## src/rtl/pipeline_pkg.sv

```systemverilog
// rtl/pipeline_pkg.sv - shared constants and sizing helper for the skid chain
// Purpose: default payload width, maximum chain depth, and the occupancy
//          counter width function used by pipeline_skid_chain.
// Ports:   none (package).
package pipeline_pkg;

  localparam int DEFAULT_WIDTH = 32;
  localparam int MAX_STAGES    = 8;

  // Counter must represent 0..2*stages inclusive (two entries per slot).
  function automatic int cnt_width(input int stages);
    return $clog2(2 * stages + 1);
  endfunction

endpackage

```

## src/rtl/pipeline_skid_slot.sv

```systemverilog
// rtl/pipeline_skid_slot.sv - one main + skid register pair with valid/ready
// Purpose: a two-entry register slice whose in_ready comes straight from a
//          flop, so no ready path crosses the slot combinationally.
// Ports:   clk, reset (sync, active-high), flush (sync clear),
//          in_valid/in_ready/in_data   upstream handshake,
//          out_valid/out_ready/out_data downstream handshake (from main reg).
module pipeline_skid_slot
  import pipeline_pkg::*;
#(
  parameter int WIDTH = DEFAULT_WIDTH
) (
  input  logic             clk,
  input  logic             reset,
  input  logic             flush,
  input  logic             in_valid,
  output logic             in_ready,
  input  logic [WIDTH-1:0] in_data,
  output logic             out_valid,
  input  logic             out_ready,
  output logic [WIDTH-1:0] out_data
);

  logic             main_valid;
  logic             skid_valid;
  logic [WIDTH-1:0] main_data;
  logic [WIDTH-1:0] skid_data;
  logic             in_fire;

  // Ready is only the skid flag: the slot can always absorb one more entry
  // while the skid register is free, whatever the downstream does.
  assign in_ready  = !skid_valid;
  assign in_fire   = in_valid && in_ready;
  assign out_valid = main_valid;
  assign out_data  = main_data;

  always_ff @(posedge clk) begin
    if (reset || flush) begin
      main_valid <= 1'b0;
      skid_valid <= 1'b0;
      main_data  <= '0;
      skid_data  <= '0;
    end else if (!main_valid || out_ready) begin
      // Main is free this edge: the older skid entry goes first.
      main_valid <= skid_valid || in_fire;
      skid_valid <= 1'b0;
      if (skid_valid) begin
        main_data <= skid_data;
      end else if (in_fire) begin
        main_data <= in_data;
      end
    end else if (in_fire) begin
      // Main is stalled: park the accepted entry in skid.
      skid_valid <= 1'b1;
      skid_data  <= in_data;
    end
  end

endmodule

```

## src/rtl/pipeline_skid_chain.sv

```systemverilog
// rtl/pipeline_skid_chain.sv - STAGES chained skid slots with occupancy count
// Purpose: registered valid/ready pipeline of depth STAGES, capacity
//          2*STAGES, with flush and a registered occupancy counter.
// Ports:   clk, reset (sync, active-high, wins over flush), flush,
//          in_valid/in_ready/in_data   upstream handshake,
//          out_valid/out_ready/out_data downstream handshake,
//          occupancy                    number of entries currently held.
module pipeline_skid_chain
  import pipeline_pkg::*;
#(
  parameter int WIDTH  = DEFAULT_WIDTH,
  parameter int STAGES = 1,
  localparam int CNT_W = cnt_width(STAGES)
) (
  input  logic             clk,
  input  logic             reset,
  input  logic             flush,
  input  logic             in_valid,
  output logic             in_ready,
  input  logic [WIDTH-1:0] in_data,
  output logic             out_valid,
  input  logic             out_ready,
  output logic [WIDTH-1:0] out_data,
  output logic [CNT_W-1:0] occupancy
);

  localparam logic [CNT_W-1:0] ONE = CNT_W'(1);

  // Link i feeds slot i; link STAGES is the chain output.
  logic             link_valid [STAGES+1];
  logic             link_ready [STAGES+1];
  logic [WIDTH-1:0] link_data  [STAGES+1];

  assign link_valid[0]      = in_valid;
  assign link_data[0]       = in_data;
  assign in_ready           = link_ready[0];
  assign out_valid          = link_valid[STAGES];
  assign out_data           = link_data[STAGES];
  assign link_ready[STAGES] = out_ready;

  for (genvar i = 0; i < STAGES; i++) begin : g_slot
    pipeline_skid_slot #(
      .WIDTH(WIDTH)
    ) u_slot (
      .clk      (clk),
      .reset    (reset),
      .flush    (flush),
      .in_valid (link_valid[i]),
      .in_ready (link_ready[i]),
      .in_data  (link_data[i]),
      .out_valid(link_valid[i+1]),
      .out_ready(link_ready[i+1]),
      .out_data (link_data[i+1])
    );
  end

  logic in_fire;
  logic out_fire;

  assign in_fire  = in_valid && in_ready;
  assign out_fire = out_valid && out_ready;

  // Internal slot-to-slot moves leave the total unchanged, so only the two
  // chain ports affect the count.
  always_ff @(posedge clk) begin
    if (reset || flush) begin
      occupancy <= '0;
    end else if (in_fire && !out_fire) begin
      occupancy <= occupancy + ONE;
    end else if (out_fire && !in_fire) begin
      occupancy <= occupancy - ONE;
    end
  end

endmodule

```

## config.mk

```make
export PLATFORM = asap7
export DESIGN_NAME = pipeline_skid_chain
export DESIGN_NICKNAME = d
export VERILOG_FILES = /design/src/rtl/pipeline_pkg.sv /design/src/rtl/pipeline_skid_slot.sv /design/src/rtl/pipeline_skid_chain.sv
export SDC_FILE = /design/constraint.sdc
export NUM_CORES = 1
export LEC_CHECK = 0
export BUFFER_PORTS_ARGS = -buffer_cell BUFx2_ASAP7_75t_R
export CORE_UTILIZATION = 39
export CORNER = TC
export DETAILED_ROUTE_END_ITERATION = 10
export PLACE_DENSITY = 0.63
export SYNTH_ARGS = -nofsm -noshare
export SYNTH_HDL_FRONTEND = slang
export SYNTH_SLANG_ARGS = --single-unit
```

## constraint.sdc

```tcl
# times in ps, capacitances in fF
create_clock -name clk -period 405 [get_ports clk]
set_input_delay 20.25 -clock clk [delete_from_list [all_inputs] [get_ports clk]]
set_output_delay 20.25 -clock clk [all_outputs]
set_load 0.5 [all_outputs]
```

==> reports/results.tsv, run 1 <==
metric	value	unit
drtAntennaViolNets	0	
cp.required	453	ps
synth_top_cell_by_area	DFFHQNx1	
synth_nets	380	
yosysTopAreaCellShare	0.4418	
cts_buffers	9	
start_kind	flip-flop	
area_growth	21.83	%
routed-wl-m3	337	microns
die_w	12.73	microns
ys_types	21	
clock_latency	61	ps
numClockSinks	68	
cp_slowest_cell	DFFHQNx1	
grt_usage	0.06220	
ios	73	
worstMarginPinSlew	141.7	ps
routed_wirelength	792	microns
crit_buf_inv	1	
drt-vias-per-instance	6.050	
drive_gt1_frac	0.4541	
cts_tree	built	
place_hpwl	511.4	microns
ys_ff_latch	68	
rsz0062_at_grt	false	
grt_pass1_wl	1349	microns
drv_cap	0	
fillers	584	
cts.path.max_buffers	2	
row_count	39	
port_buffers	72	
ys_seq_area_frac	0.4418	
period_share	0.6166	
ir_drop	2086	uV
fin_crit	249.7	ps
cts.htree.levels	3	
die_area	162.0	sq um
path_cells	NOR2x2 -> AO21x2 -> BUFx3 -> NAND2x1 -> OA211x2	
m4_length	61	microns
ys_warn_count	1	
slowest_delay	70	ps
avgSynthCellArea	0.1308	sq um
route.detailed.drc	0	
max_freq	4005	MHz
via_count	3176	
cpLargestDelayFamily	flip-flops	
num-nets-final	480	
synth.area.top_cells	DFFHQNx1 44%, OA211x2 17%, NAND2x1 13%	
die_y	12.73	microns
start_util	0.3986	
fin_area	54.68	sq um
dpl_cell_area	50.24	sq um
critical_path_class	reg -> reg	
leakage	47.20	nW
grt_overflow_total	0	
wl_per_cell	1.509	microns
tns	0	ps
crit_path_start	g_slot[0].u_slot.out_valid$_SDFFE_PP0P_	
synthCells	343	
regArea	19.84	sq um
cp_data_arrival_time	298	ps
grt_max_degree	68	
finalSetupViolCount	0	
synth_area	44.88	sq um
cp_max_fo	34	
multi_input_area	20.67	sq um
core_area	112.6	sq um
drt-m2-wl	361	microns
status	finished clean	
hold_viol	0	
grt_pass1_vias	3069	
root_buffer	BUFx4	
maxSlewViolCount	0	
r2r-start	g_slot[0].u_slot.out_valid$_SDFFE_PP0P_	
n_antenna_cell	0	
min_from	reset	
slew_headroom	0.5571	
powerDensity	7222	nW/um^2
drtIter0Drc	74	
dr.pass1.iters	2	
hp-class	in -> reg	
clk_pin_slew_worst_paths	21	ps
end_kind	flip-flop	
skew	3.032	ps
gp_congestion	0.5071	
## layout make-up
cell class / count / area share
Tap cell: 78 / 0.04160
Timing Repair Buffer: 116 / 0.1573
Multi-Input combinational cell: 211 / 0.3781
Inverter: 37 / 0.02960
Sequential cell: 68 / 0.3629
Clock buffer: 15 / 0.03040
## metal layers
layer	track usage	share of wire	vias up
M1	-	-	1343
M2	0.1518	0.46	1647
M3	0.1074	0.43	142
M4	0.02271	0.077	44
M5	0.02622	0.040	0
M6	0	0	0
M7	0	0	-
## placed cells by master (no fill, tap or decap), types with 4 or more instances in the layout
cell | Yosys | final
AO21x1 | 34 | 33
BUFx2 | 14 | 111
NOR2x1 | 33 | 33
INVx1 | 37 | 37
NAND2x1 | 66 | 66
BUFx4 | 0 | 9
DFFHQNx1 | 68 | 67
BUFx4f | 3 | 4
OA211x2 | 65 | 65
BUFx3 | 3 | 5
## final timing paths
kind                                                      to  slack (ps)  cells past startpoint
setup / recovery  g_slot[0].u_slot.out_data[16]$_SDFFE_PP0P_         155                      5
hold / removal                     occupancy[1]$_SDFFE_PP0P_           3                      4
setup reg to reg  g_slot[0].u_slot.out_data[16]$_SDFFE_PP0P_         155                      5
hold reg to reg   g_slot[0].u_slot.out_data[11]$_SDFFE_PP0P_          82                      2
## cell families after synthesis
kind of cell	after synthesis	synth area share
and+or+nand+nor	107	0.2115
DFF	68	0.4418
AOI/OAI and AO/OA	104	0.2489
buffers and inverters	64	0.09779
## sequential cells by signal, summed over array words and instances (netlist names)
| name | count |
|---|---|
| g_slot.u_slot.out_data | 32 |
| occupancy | 2 |
| g_slot.u_slot.out_valid | 1 |
| g_slot.u_slot.skid_valid | 1 |
| g_slot.u_slot.skid_data | 32 |
## metrics by stage
step | setup WS [ps] | power (W) | utilization | hold slack (ps) | std cells
after CTS | 156.2 | 0.0003975 | 0.4856 | 0.03127 | 525
after global placement | 164.9 | 0.0002594 | 0.4463 | 35.18 | 472
final | 155.3 | 0.0003949 | 0.4856 | 3.443 | 525
after global routing | 144.6 | 0.0004066 | 0.4856 | 1.139 | 525
after floorplan | 185.6 | 0.0002475 | - | 15.94 | 343
after detailed placement | 158.7 | 0.0002596 | 0.4463 | 35.43 | 472
## repair_timing
action                                 4_1_cts  5_1_grt
endpoints found under the hold margin       34        0
gates resized for setup                      0        0
hold buffers                                38        0
setup buffers                                0        0
setup endpoints to repair                    0        0
## synthesized netlist by cell type (all sizes together)
cell type / number
NAND2: 67
OR3: 2
NOR2: 34
DFFHQN: 68
AOI211: 1
AO21: 34
OA211: 65
INV: 37
AND3: 2
OA21: 2
AND4: 1
OAI21: 1
AND2: 1
AOI21: 1
BUF: 27
## power by group
part	switching (W)	internal, W	leakage (nW)	total (W)
sequential	0.00000419	0.000205	15.1	0.000209
combinational	0.0000215	0.0000267	30.1	0.0000482
clock	0.0000673	0.0000705	2.00	0.000138
## worst register-to-register path, stage by stage, from the launching register on
cell and delay (ps):
DFFHQNx1 70, NOR2x2 25, AO21x2 31, BUFx3 44, NAND2x1 38, OA211x2 30
No activity file was read; power rests on OpenSTA's default activity.
==> run 2, diff against run 1 <==
--- a/config.mk
+++ b/config.mk
@@ -5,11 +5,12 @@
 export SDC_FILE = /design/constraint.sdc
 export NUM_CORES = 1
 export LEC_CHECK = 0
+export ABC_AREA = 1
 export BUFFER_PORTS_ARGS = -buffer_cell BUFx2_ASAP7_75t_R
 export CORE_UTILIZATION = 39
 export CORNER = TC
 export DETAILED_ROUTE_END_ITERATION = 10
-export PLACE_DENSITY = 0.63
+export PLACE_DENSITY = 0.65
 export SYNTH_ARGS = -nofsm -noshare
 export SYNTH_HDL_FRONTEND = slang
 export SYNTH_SLANG_ARGS = --single-unit
==> constraint.sdc (replaced) <==
# times in ps, capacitances in fF
create_clock -name clk -period 220 [get_ports clk]
set_input_delay 11 -clock clk [delete_from_list [all_inputs] [get_ports clk]]
set_output_delay 11 -clock clk [all_outputs]
set_load 0.5 [all_outputs]
==> run 2 against run 1 <==
  * Synthesized area increased by 7.1%
  * Die area rose by 6.0%
  * Clock skew rose by 0.66 ps
  * Via count up 8.6%
  * Utilization up 1.4 points
  * Critical path type unchanged
  * Global-route usage rose by 0.59 points
  * Clock power increased by 93%
  * Register-to-register slack worse by 150 ps
  * Largest power group unchanged
  * Combinational power up 140%
==> reports/results.tsv, run 2 <==
metric	value	unit	change
status	finished clean		
die_w	13.10	microns	+2.9%
cts.path.max_buffers	2		unchanged
synth_nets	416		+9.5%
yosysTopAreaCellShare	0.4125		-0.02935
synth_top_cell_by_area	DFFHQNx1		
synth.area.top_cells	DFFHQNx1 41%, OA21x2 21%, AOI21x1 7.8%		
hold_slack	3.717	ps	+0.2743 ps
fillers	646		+11%
avgSynthCellArea	0.1268	sq um	-3.1%
async_reset_ff_frac	0		unchanged
routed_wirelength	903	microns	+14%
drt-vias-per-instance	6.062		+0.20%
synth_flop_cell	DFFHQNx1		
grt_overflow_total	0		unchanged
ys_ff_latch	68		unchanged
ys_types	16		-24%
grt_pass1_wl	1483	microns	+9.9%
ios	73		unchanged
num-nets-final	521		+8.5%
layout_common_cells	107 x BUFx2, 97 x OA21x2, 67 x DFFHQNx1		
port_buffers	72		unchanged
start_kind	flip-flop		
ir_drop	6649	uV	+220%
root_buffer	BUFx4		
drtAntennaViolNets	0		unchanged
core_area	119.6	sq um	+6.2%
numClockSinks	68		unchanged
dr.pass1.iters	3		+1
die_area	171.7	sq um	+6.0%
regArea	19.84	sq um	unchanged
multi_input_area	24.16	sq um	+17%
worstMarginPinSlew	92.64	ps	-49.08 ps
clk_pin_slew_worst_paths	22	ps	about the same
start_util	0.4021		+0.003473
ys_seq_area_frac	0.4125		-0.02935
synth_most_common_cell	OA21x2		
cp.required	270	ps	-184 ps
drv_cap	0		unchanged
cts_buffers	9		unchanged
maxSlewViolCount	0		unchanged
via_count	3449		+8.6%
path_cells	AND2x2 -> NOR2x2 -> BUFx12f -> AOI21x1 -> OA21x2		
ff2ff_path_depth	5		unchanged
cp_data_arrival_time	265	ps	-33 ps
dpl_cell_area	55.10	sq um	+9.7%
cts_tree	built		
grt_max_degree	39		-43%
fin_cells	569		+8.4%
route.detailed.drc	0		unchanged
dp_cells	518		+9.7%
synth_area	48.07	sq um	+7.1%
place_hpwl	626.2	microns	+22%
slew_headroom	0.7105		+0.1534
fin_area	59.76	sq um	+9.3%
gp_congestion	0.5279		+4.1%
synthCells	379		+10%
drtIter0Drc	46		-38%
critical_path_class	reg -> reg		
ys_warn_count	1		unchanged
fin_crit	215.2	ps	-34.52 ps
holdPathStages	4		unchanged
hp-class	in -> reg		
slowest_delay	75	ps	+5 ps
cp_max_fo	38		+12%
area_growth	24.33	%	
max_freq	4647	MHz	+16%
finalSetupViolCount	0		unchanged
skew	3.689	ps	+0.6571 ps
synth_common_cells	97 x OA21x2, 68 x DFFHQNx1, 38 x INVx1, 35 x NAND2x1, 35 x NOR2x1		
final_common_cell	BUFx2		
rsz0062_at_grt	true		
grt_pass1_vias	3410		+11%
period_share	0.9781		+0.3615
wl_per_cell	1.587	microns	+5.2%
drive_gt1_frac	0.5051		+0.05097
leakage	55.09	nW	+17%
hold_viol	0		unchanged
end_kind	flip-flop		
cts.htree.levels	3		unchanged
row_count	40		+2.6%
n_antenna_cell	0		unchanged
powerDensity	12790	nW/um^2	+77%
cp_slowest_cell	DFFHQNx2		
grt_usage	0.06807		+0.005875
clock_latency	62	ps	about the same
die_y	13.10	microns	+2.9%
==> run 2: layout make-up <==
cell class | instances | area share
clock buffers | 16 | 0.02976
inverters | 39 | 0.02903
multi-input cells | 244 | 0.4042
flip-flops and latches | 68 | 0.3320
well taps | 80 | 0.03903
repair buffers | 122 | 0.1659
==> run 2: repair_timing <==
action                                 in CTS  in global routing
endpoints found under the hold margin      41                  1
hold buffers                               32                  1
pin swaps                                   0                  1
setup endpoints to repair                   1                 24
setup buffers                               0                  2
gates resized for setup                     5                  3
==> run 2: kinds of logic (layout without fill, tap and decap cells) <==
kind of cell	Yosys count	in the layout	share of synthesized area
xor gates and xnor gates	2	2	0.006673
AOI/OAI and AO/OA	132	132	0.2909
and+or+nand+nor	110	110	0.2050
DFF	68	68	0.4125
buffers and inverters	67	177	0.08493
==> run 2: worst paths after layout <==
kind | start | slack [ps] | end
worst min-delay path | in_data[1] | 4 | g_slot[0].u_slot.skid_data[1]$_SDFFE_PP0P_
worst max-delay path | g_slot[0].u_slot.skid_valid$_SDFFE_PP0P_ | 5 | g_slot[0].u_slot.out_data[26]$_SDFFE_PP0P_
worst min register to register | g_slot[0].u_slot.out_data[18]$_SDFFE_PP0P_ | 67 | g_slot[0].u_slot.out_data[18]$_SDFFE_PP0P_
worst max register to register | g_slot[0].u_slot.skid_valid$_SDFFE_PP0P_ | 5 | g_slot[0].u_slot.out_data[26]$_SDFFE_PP0P_
==> run 2: where the power goes <==
group          internal, W  total, W  switching (W)
Sequential        0.000376  0.000380     0.00000363
Clock             0.000141  0.000267       0.000126
Combinational    0.0000603  0.000118      0.0000574
==> run 2: per-layer routing <==
layer / share of wire / vias up / global-route usage / wire, microns
M1: - / 1448 / - / -
M2: 0.43 / 1818 / 0.1482 / 386
M3: 0.45 / 125 / 0.1273 / 405
M4: 0.060 / 58 / 0.02464 / 54
M5: 0.063 / 0 / 0.03645 / 57
M6: 0 / 0 / 0 / 0
M7: 0 / - / 0 / 0
==> run 2: worst max-delay path, delay by kind of cell (launching register included) <==
family	cells	cell delay [ps]
compound gates	2	41
buf+inv	1	28
flops	1	75
simple gates	2	47
==> run 2: metrics by stage <==
stage	power, W	worst slack, ps	TNS, ps	utilization
CTS	0.0007678	-0.4777	-0.4777	0.4962
finish	0.0007645	4.818	0	0.4999
floorplan	0.0004697	9.679	0	-
detailed placement	0.0005014	1.881	0	0.4609
global route	0.0007863	-0.1284	-0.1284	0.4999
global placement	0.0005012	5.918	0	0.4609
==> run 3, diff against run 2 <==
--- a/config.mk
+++ b/config.mk
@@ -10,7 +10,9 @@
 export CORE_UTILIZATION = 39
 export CORNER = TC
 export DETAILED_ROUTE_END_ITERATION = 10
-export PLACE_DENSITY = 0.65
+export PLACE_DENSITY = 0.64
 export SYNTH_ARGS = -nofsm -noshare
 export SYNTH_HDL_FRONTEND = slang
+export SYNTH_HIERARCHICAL = 1
+export SYNTH_MINIMUM_KEEP_SIZE = 0
 export SYNTH_SLANG_ARGS = --single-unit
==> run 3 against run 2 <==
  * Largest cell class unchanged
  * Maximum frequency fell by 8.8%
  * Critical endpoint is now g_slot[0].u_slot/out_data[16]$_SDFFE_PP0P_
  * Critical path type unchanged
  * Worst setup slack worse by 21 ps
  * Clock skew increased by 0.23 ps
  * Cell count grew 28%
  * Die area up 22%
  * Highest routed layer unchanged
  * The flow now finishes with violations (setup timing)
  * Non-clock buffer count increased by 49
  * Routed wire length rose by 28%
  * Clock-buffer cell count decreased by 1
==> reports/results.tsv, run 3 <==
metric	value	unit	change
root_buffer	BUFx4		
clock_latency	64	ps	+2 ps
numClockSinks	68		unchanged
die_area	208.7	sq um	+22%
cp.required	279	ps	+10 ps
slew_headroom	0.7248		+0.01431
ys_ff_latch	68		unchanged
clk_pin_slew_worst_paths	23	ps	about the same
final_common_cell	BUFx2		
setup_ws	-16.03	ps	-20.84 ps
synthCells	486		+28%
route.detailed.drc	0		unchanged
finalSetupViolCount	13		+13
area_growth	26.50	%	
skew	3.915	ps	+0.2265 ps
routed-wl-m3	565	microns	+40%
ys_warn_count	33		+32
r2r-start	g_slot[0].u_slot/skid_valid$_SDFFE_PP0P_		
cp_max_fo	34		-11%
n_antenna_cell	0		unchanged
layout_common_cells	142 x BUFx2, 100 x OAI21x1, 68 x INVx1		
cts_tree	built		
r2r-end	g_slot[0].u_slot/out_data[16]$_SDFFE_PP0P_		
drv_cap	0		unchanged
ios	73		unchanged
cts_buffers	9		unchanged
critical_path_class	reg -> reg		
reg2reg_slack	-16	ps	-21 ps
ys_types	22		+6
cp_data_arrival_time	295	ps	+31 ps
cts.htree.levels	3		unchanged
drt-vias-per-instance	5.952		-1.8%
drive_gt1_frac	0.3218		-0.1833
ir_drop	4659	uV	-30%
avgSynthCellArea	0.1243	sq um	-2.0%
end_kind	flip-flop		
period_share	1.073		+0.09475
grt_pass1_vias	4278		+25%
dp_slack	-5.097	ps	-6.979 ps
place_hpwl	812.6	microns	+30%
grt_overflow_total	0		unchanged
synth_top_cell_by_area	DFFHQNx1		
wl_per_cell	1.585	microns	-0.15%
crit_path_start	g_slot[0].u_slot/skid_valid$_SDFFE_PP0P_		
grt_usage	0.07173		+0.003659
synth_most_common_cell	OAI21x1		
async_reset_ff_frac	0		unchanged
fin_crit	236.0	ps	+20.84 ps
dr.pass1.iters	3		unchanged
port_buffers	72		unchanged
via_count	4327		+25%
worstMarginPinSlew	88.06	ps	-4.578 ps
min_from	in_data[13]		
powerDensity	11330	nW/um^2	-11%
drtIter0Drc	23		-50%
cts.path.max_buffers	2		unchanged
num-nets-final	669		+28%
grt_max_degree	39		unchanged
drtAntennaViolNets	0		unchanged
yosysTopAreaCellShare	0.3283		-0.08423
die_w	14.45	microns	+10%
drt-m2-wl	467	microns	+21%
rsz0062_at_grt	true		
power	0.0008658	W	+13%
ff2ff_path_depth	6		+1
max_freq	4237	MHz	-8.8%
gp_congestion	0.5290		+0.21%
hp-class	in -> reg		
leakage	64.65	nW	+17%
ys_seq_area_frac	0.3283		-0.08423
holdPathStages	6		+2
m4_length	65	microns	+20%
failed_checks	setup timing		
hold_end	g_slot[0].u_slot/out_data[13]$_SDFFE_PP0P_		
row_count	45		+13%
synth_nets	523		+26%
core_area	150.2	sq um	+26%
status	finished, violations left		
routed_wirelength	1152	microns	+28%
synth_flop_cell	DFFHQNx1		
synth_common_cells	100 x OAI21x1, 69 x INVx1, 68 x DFFHQNx1, 66 x NAND2x1, 66 x NOR2x1		
grt_pass1_wl	1926	microns	+30%
hold_viol	0		unchanged
die_y	14.45	microns	+10%
maxSlewViolCount	0		unchanged
synth.area.top_cells	DFFHQNx1 33%, OAI21x1 19%, NAND2x1 9.6%		
synth_area	60.41	sq um	+26%
start_util	0.4020		about the same
start_kind	flip-flop		
==> run 3: cell count changes after synthesis, sizes merged, moves of 32 or more <==
cell,change
INV,+33
NAND3,+32
NAND2,+35
AND3,-32
OAI21,+97
OA21,-96
==> run 3: area by class of cell <==
| class | count | area, sq um |
|---|---|---|
| fill | 796 | 73.83 |
| multi-input combinational | 310 | 34.02 |
| timing repair buffer | 171 | 14.48 |
| tap | 90 | 2.624 |
| clock inverter | 1 | 0.07290 |
| inverter | 72 | 3.295 |
| sequential | 68 | 19.86 |
| clock buffer | 15 | 2.070 |
==> run 3: per-stage QoR <==
step	util	cells	hold WS, ps	area (sq um)	setup TNS (ps)
after floorplan	-	486	22.52	60.40	0
after global placement	0.4510	633	43.31	67.77	-1.188
after detailed placement	0.4510	633	44.08	67.77	-79.86
after CTS	0.5027	722	2.026	75.52	0
after global routing	0.5086	727	1.822	76.41	-43.86
final	0.5086	727	3.394	76.41	-138.7
==> run 3: worst max-delay path by stage <==
stage,endpoint,slack (ps),depth (start not counted)
after floorplan,g_slot[0].u_slot/out_data[13]$_SDFFE_PP0P_,2,7
after global placement,occupancy[1]$_SDFFE_PP0P_,-1,6
after detailed placement,g_slot[0].u_slot/out_data[7]$_SDFFE_PP0P_,-5,6
after CTS,in_ready,0.4,3
after global routing,g_slot[0].u_slot/out_data[29]$_SDFFE_PP0P_,-5,6
final,g_slot[0].u_slot/out_data[16]$_SDFFE_PP0P_,-16,6
==> run 3: repair_timing <==
item,in CTS,in global routing
hold buffers,70,0
gates resized for setup,5,13
setup buffers,2,5
cloned,1,0
endpoints found under the hold margin,67,0
pin swaps,0,0
endpoints found under the setup margin,56,41
==> run 3: worst max-delay path, stage by stage (launching register included) <==
cell and delay (ps):
DFFHQNx3 76, BUFx3 29, BUFx24 29, NAND2x1 32, OAI21x1 16, NOR2x1 15, NOR2x1 13
==> run 3: power breakdown <==
| group | internal, W | switching [W] |
|---|---|---|
| combinational | 0.0000722 | 0.0000949 |
| sequential | 0.000376 | 0.00000845 |
| clock | 0.000179 | 0.000136 |
==> run 3: kinds of logic (layout without fill, tap and decap cells) <==
family / after synthesis / in the layout / synth area share
AOI/OAI and AO/OA: 134 / 134 / 0.2585
buffers and inverters: 108 / 259 / 0.1105
xor gates and xnor gates: 1 / 1 / 0.002896
and+or+nand+nor: 175 / 175 / 0.2998
DFF: 68 / 68 / 0.3283
==> run 3: layer usage <==
layer,up-vias,part of all wire,global-route usage
M7,-,0,0
M5,0,0.046,0.03163
M4,55,0.056,0.02150
M3,146,0.49,0.1439
M1,1810,-,-
M6,0,0,0
M2,2316,0.41,0.1532
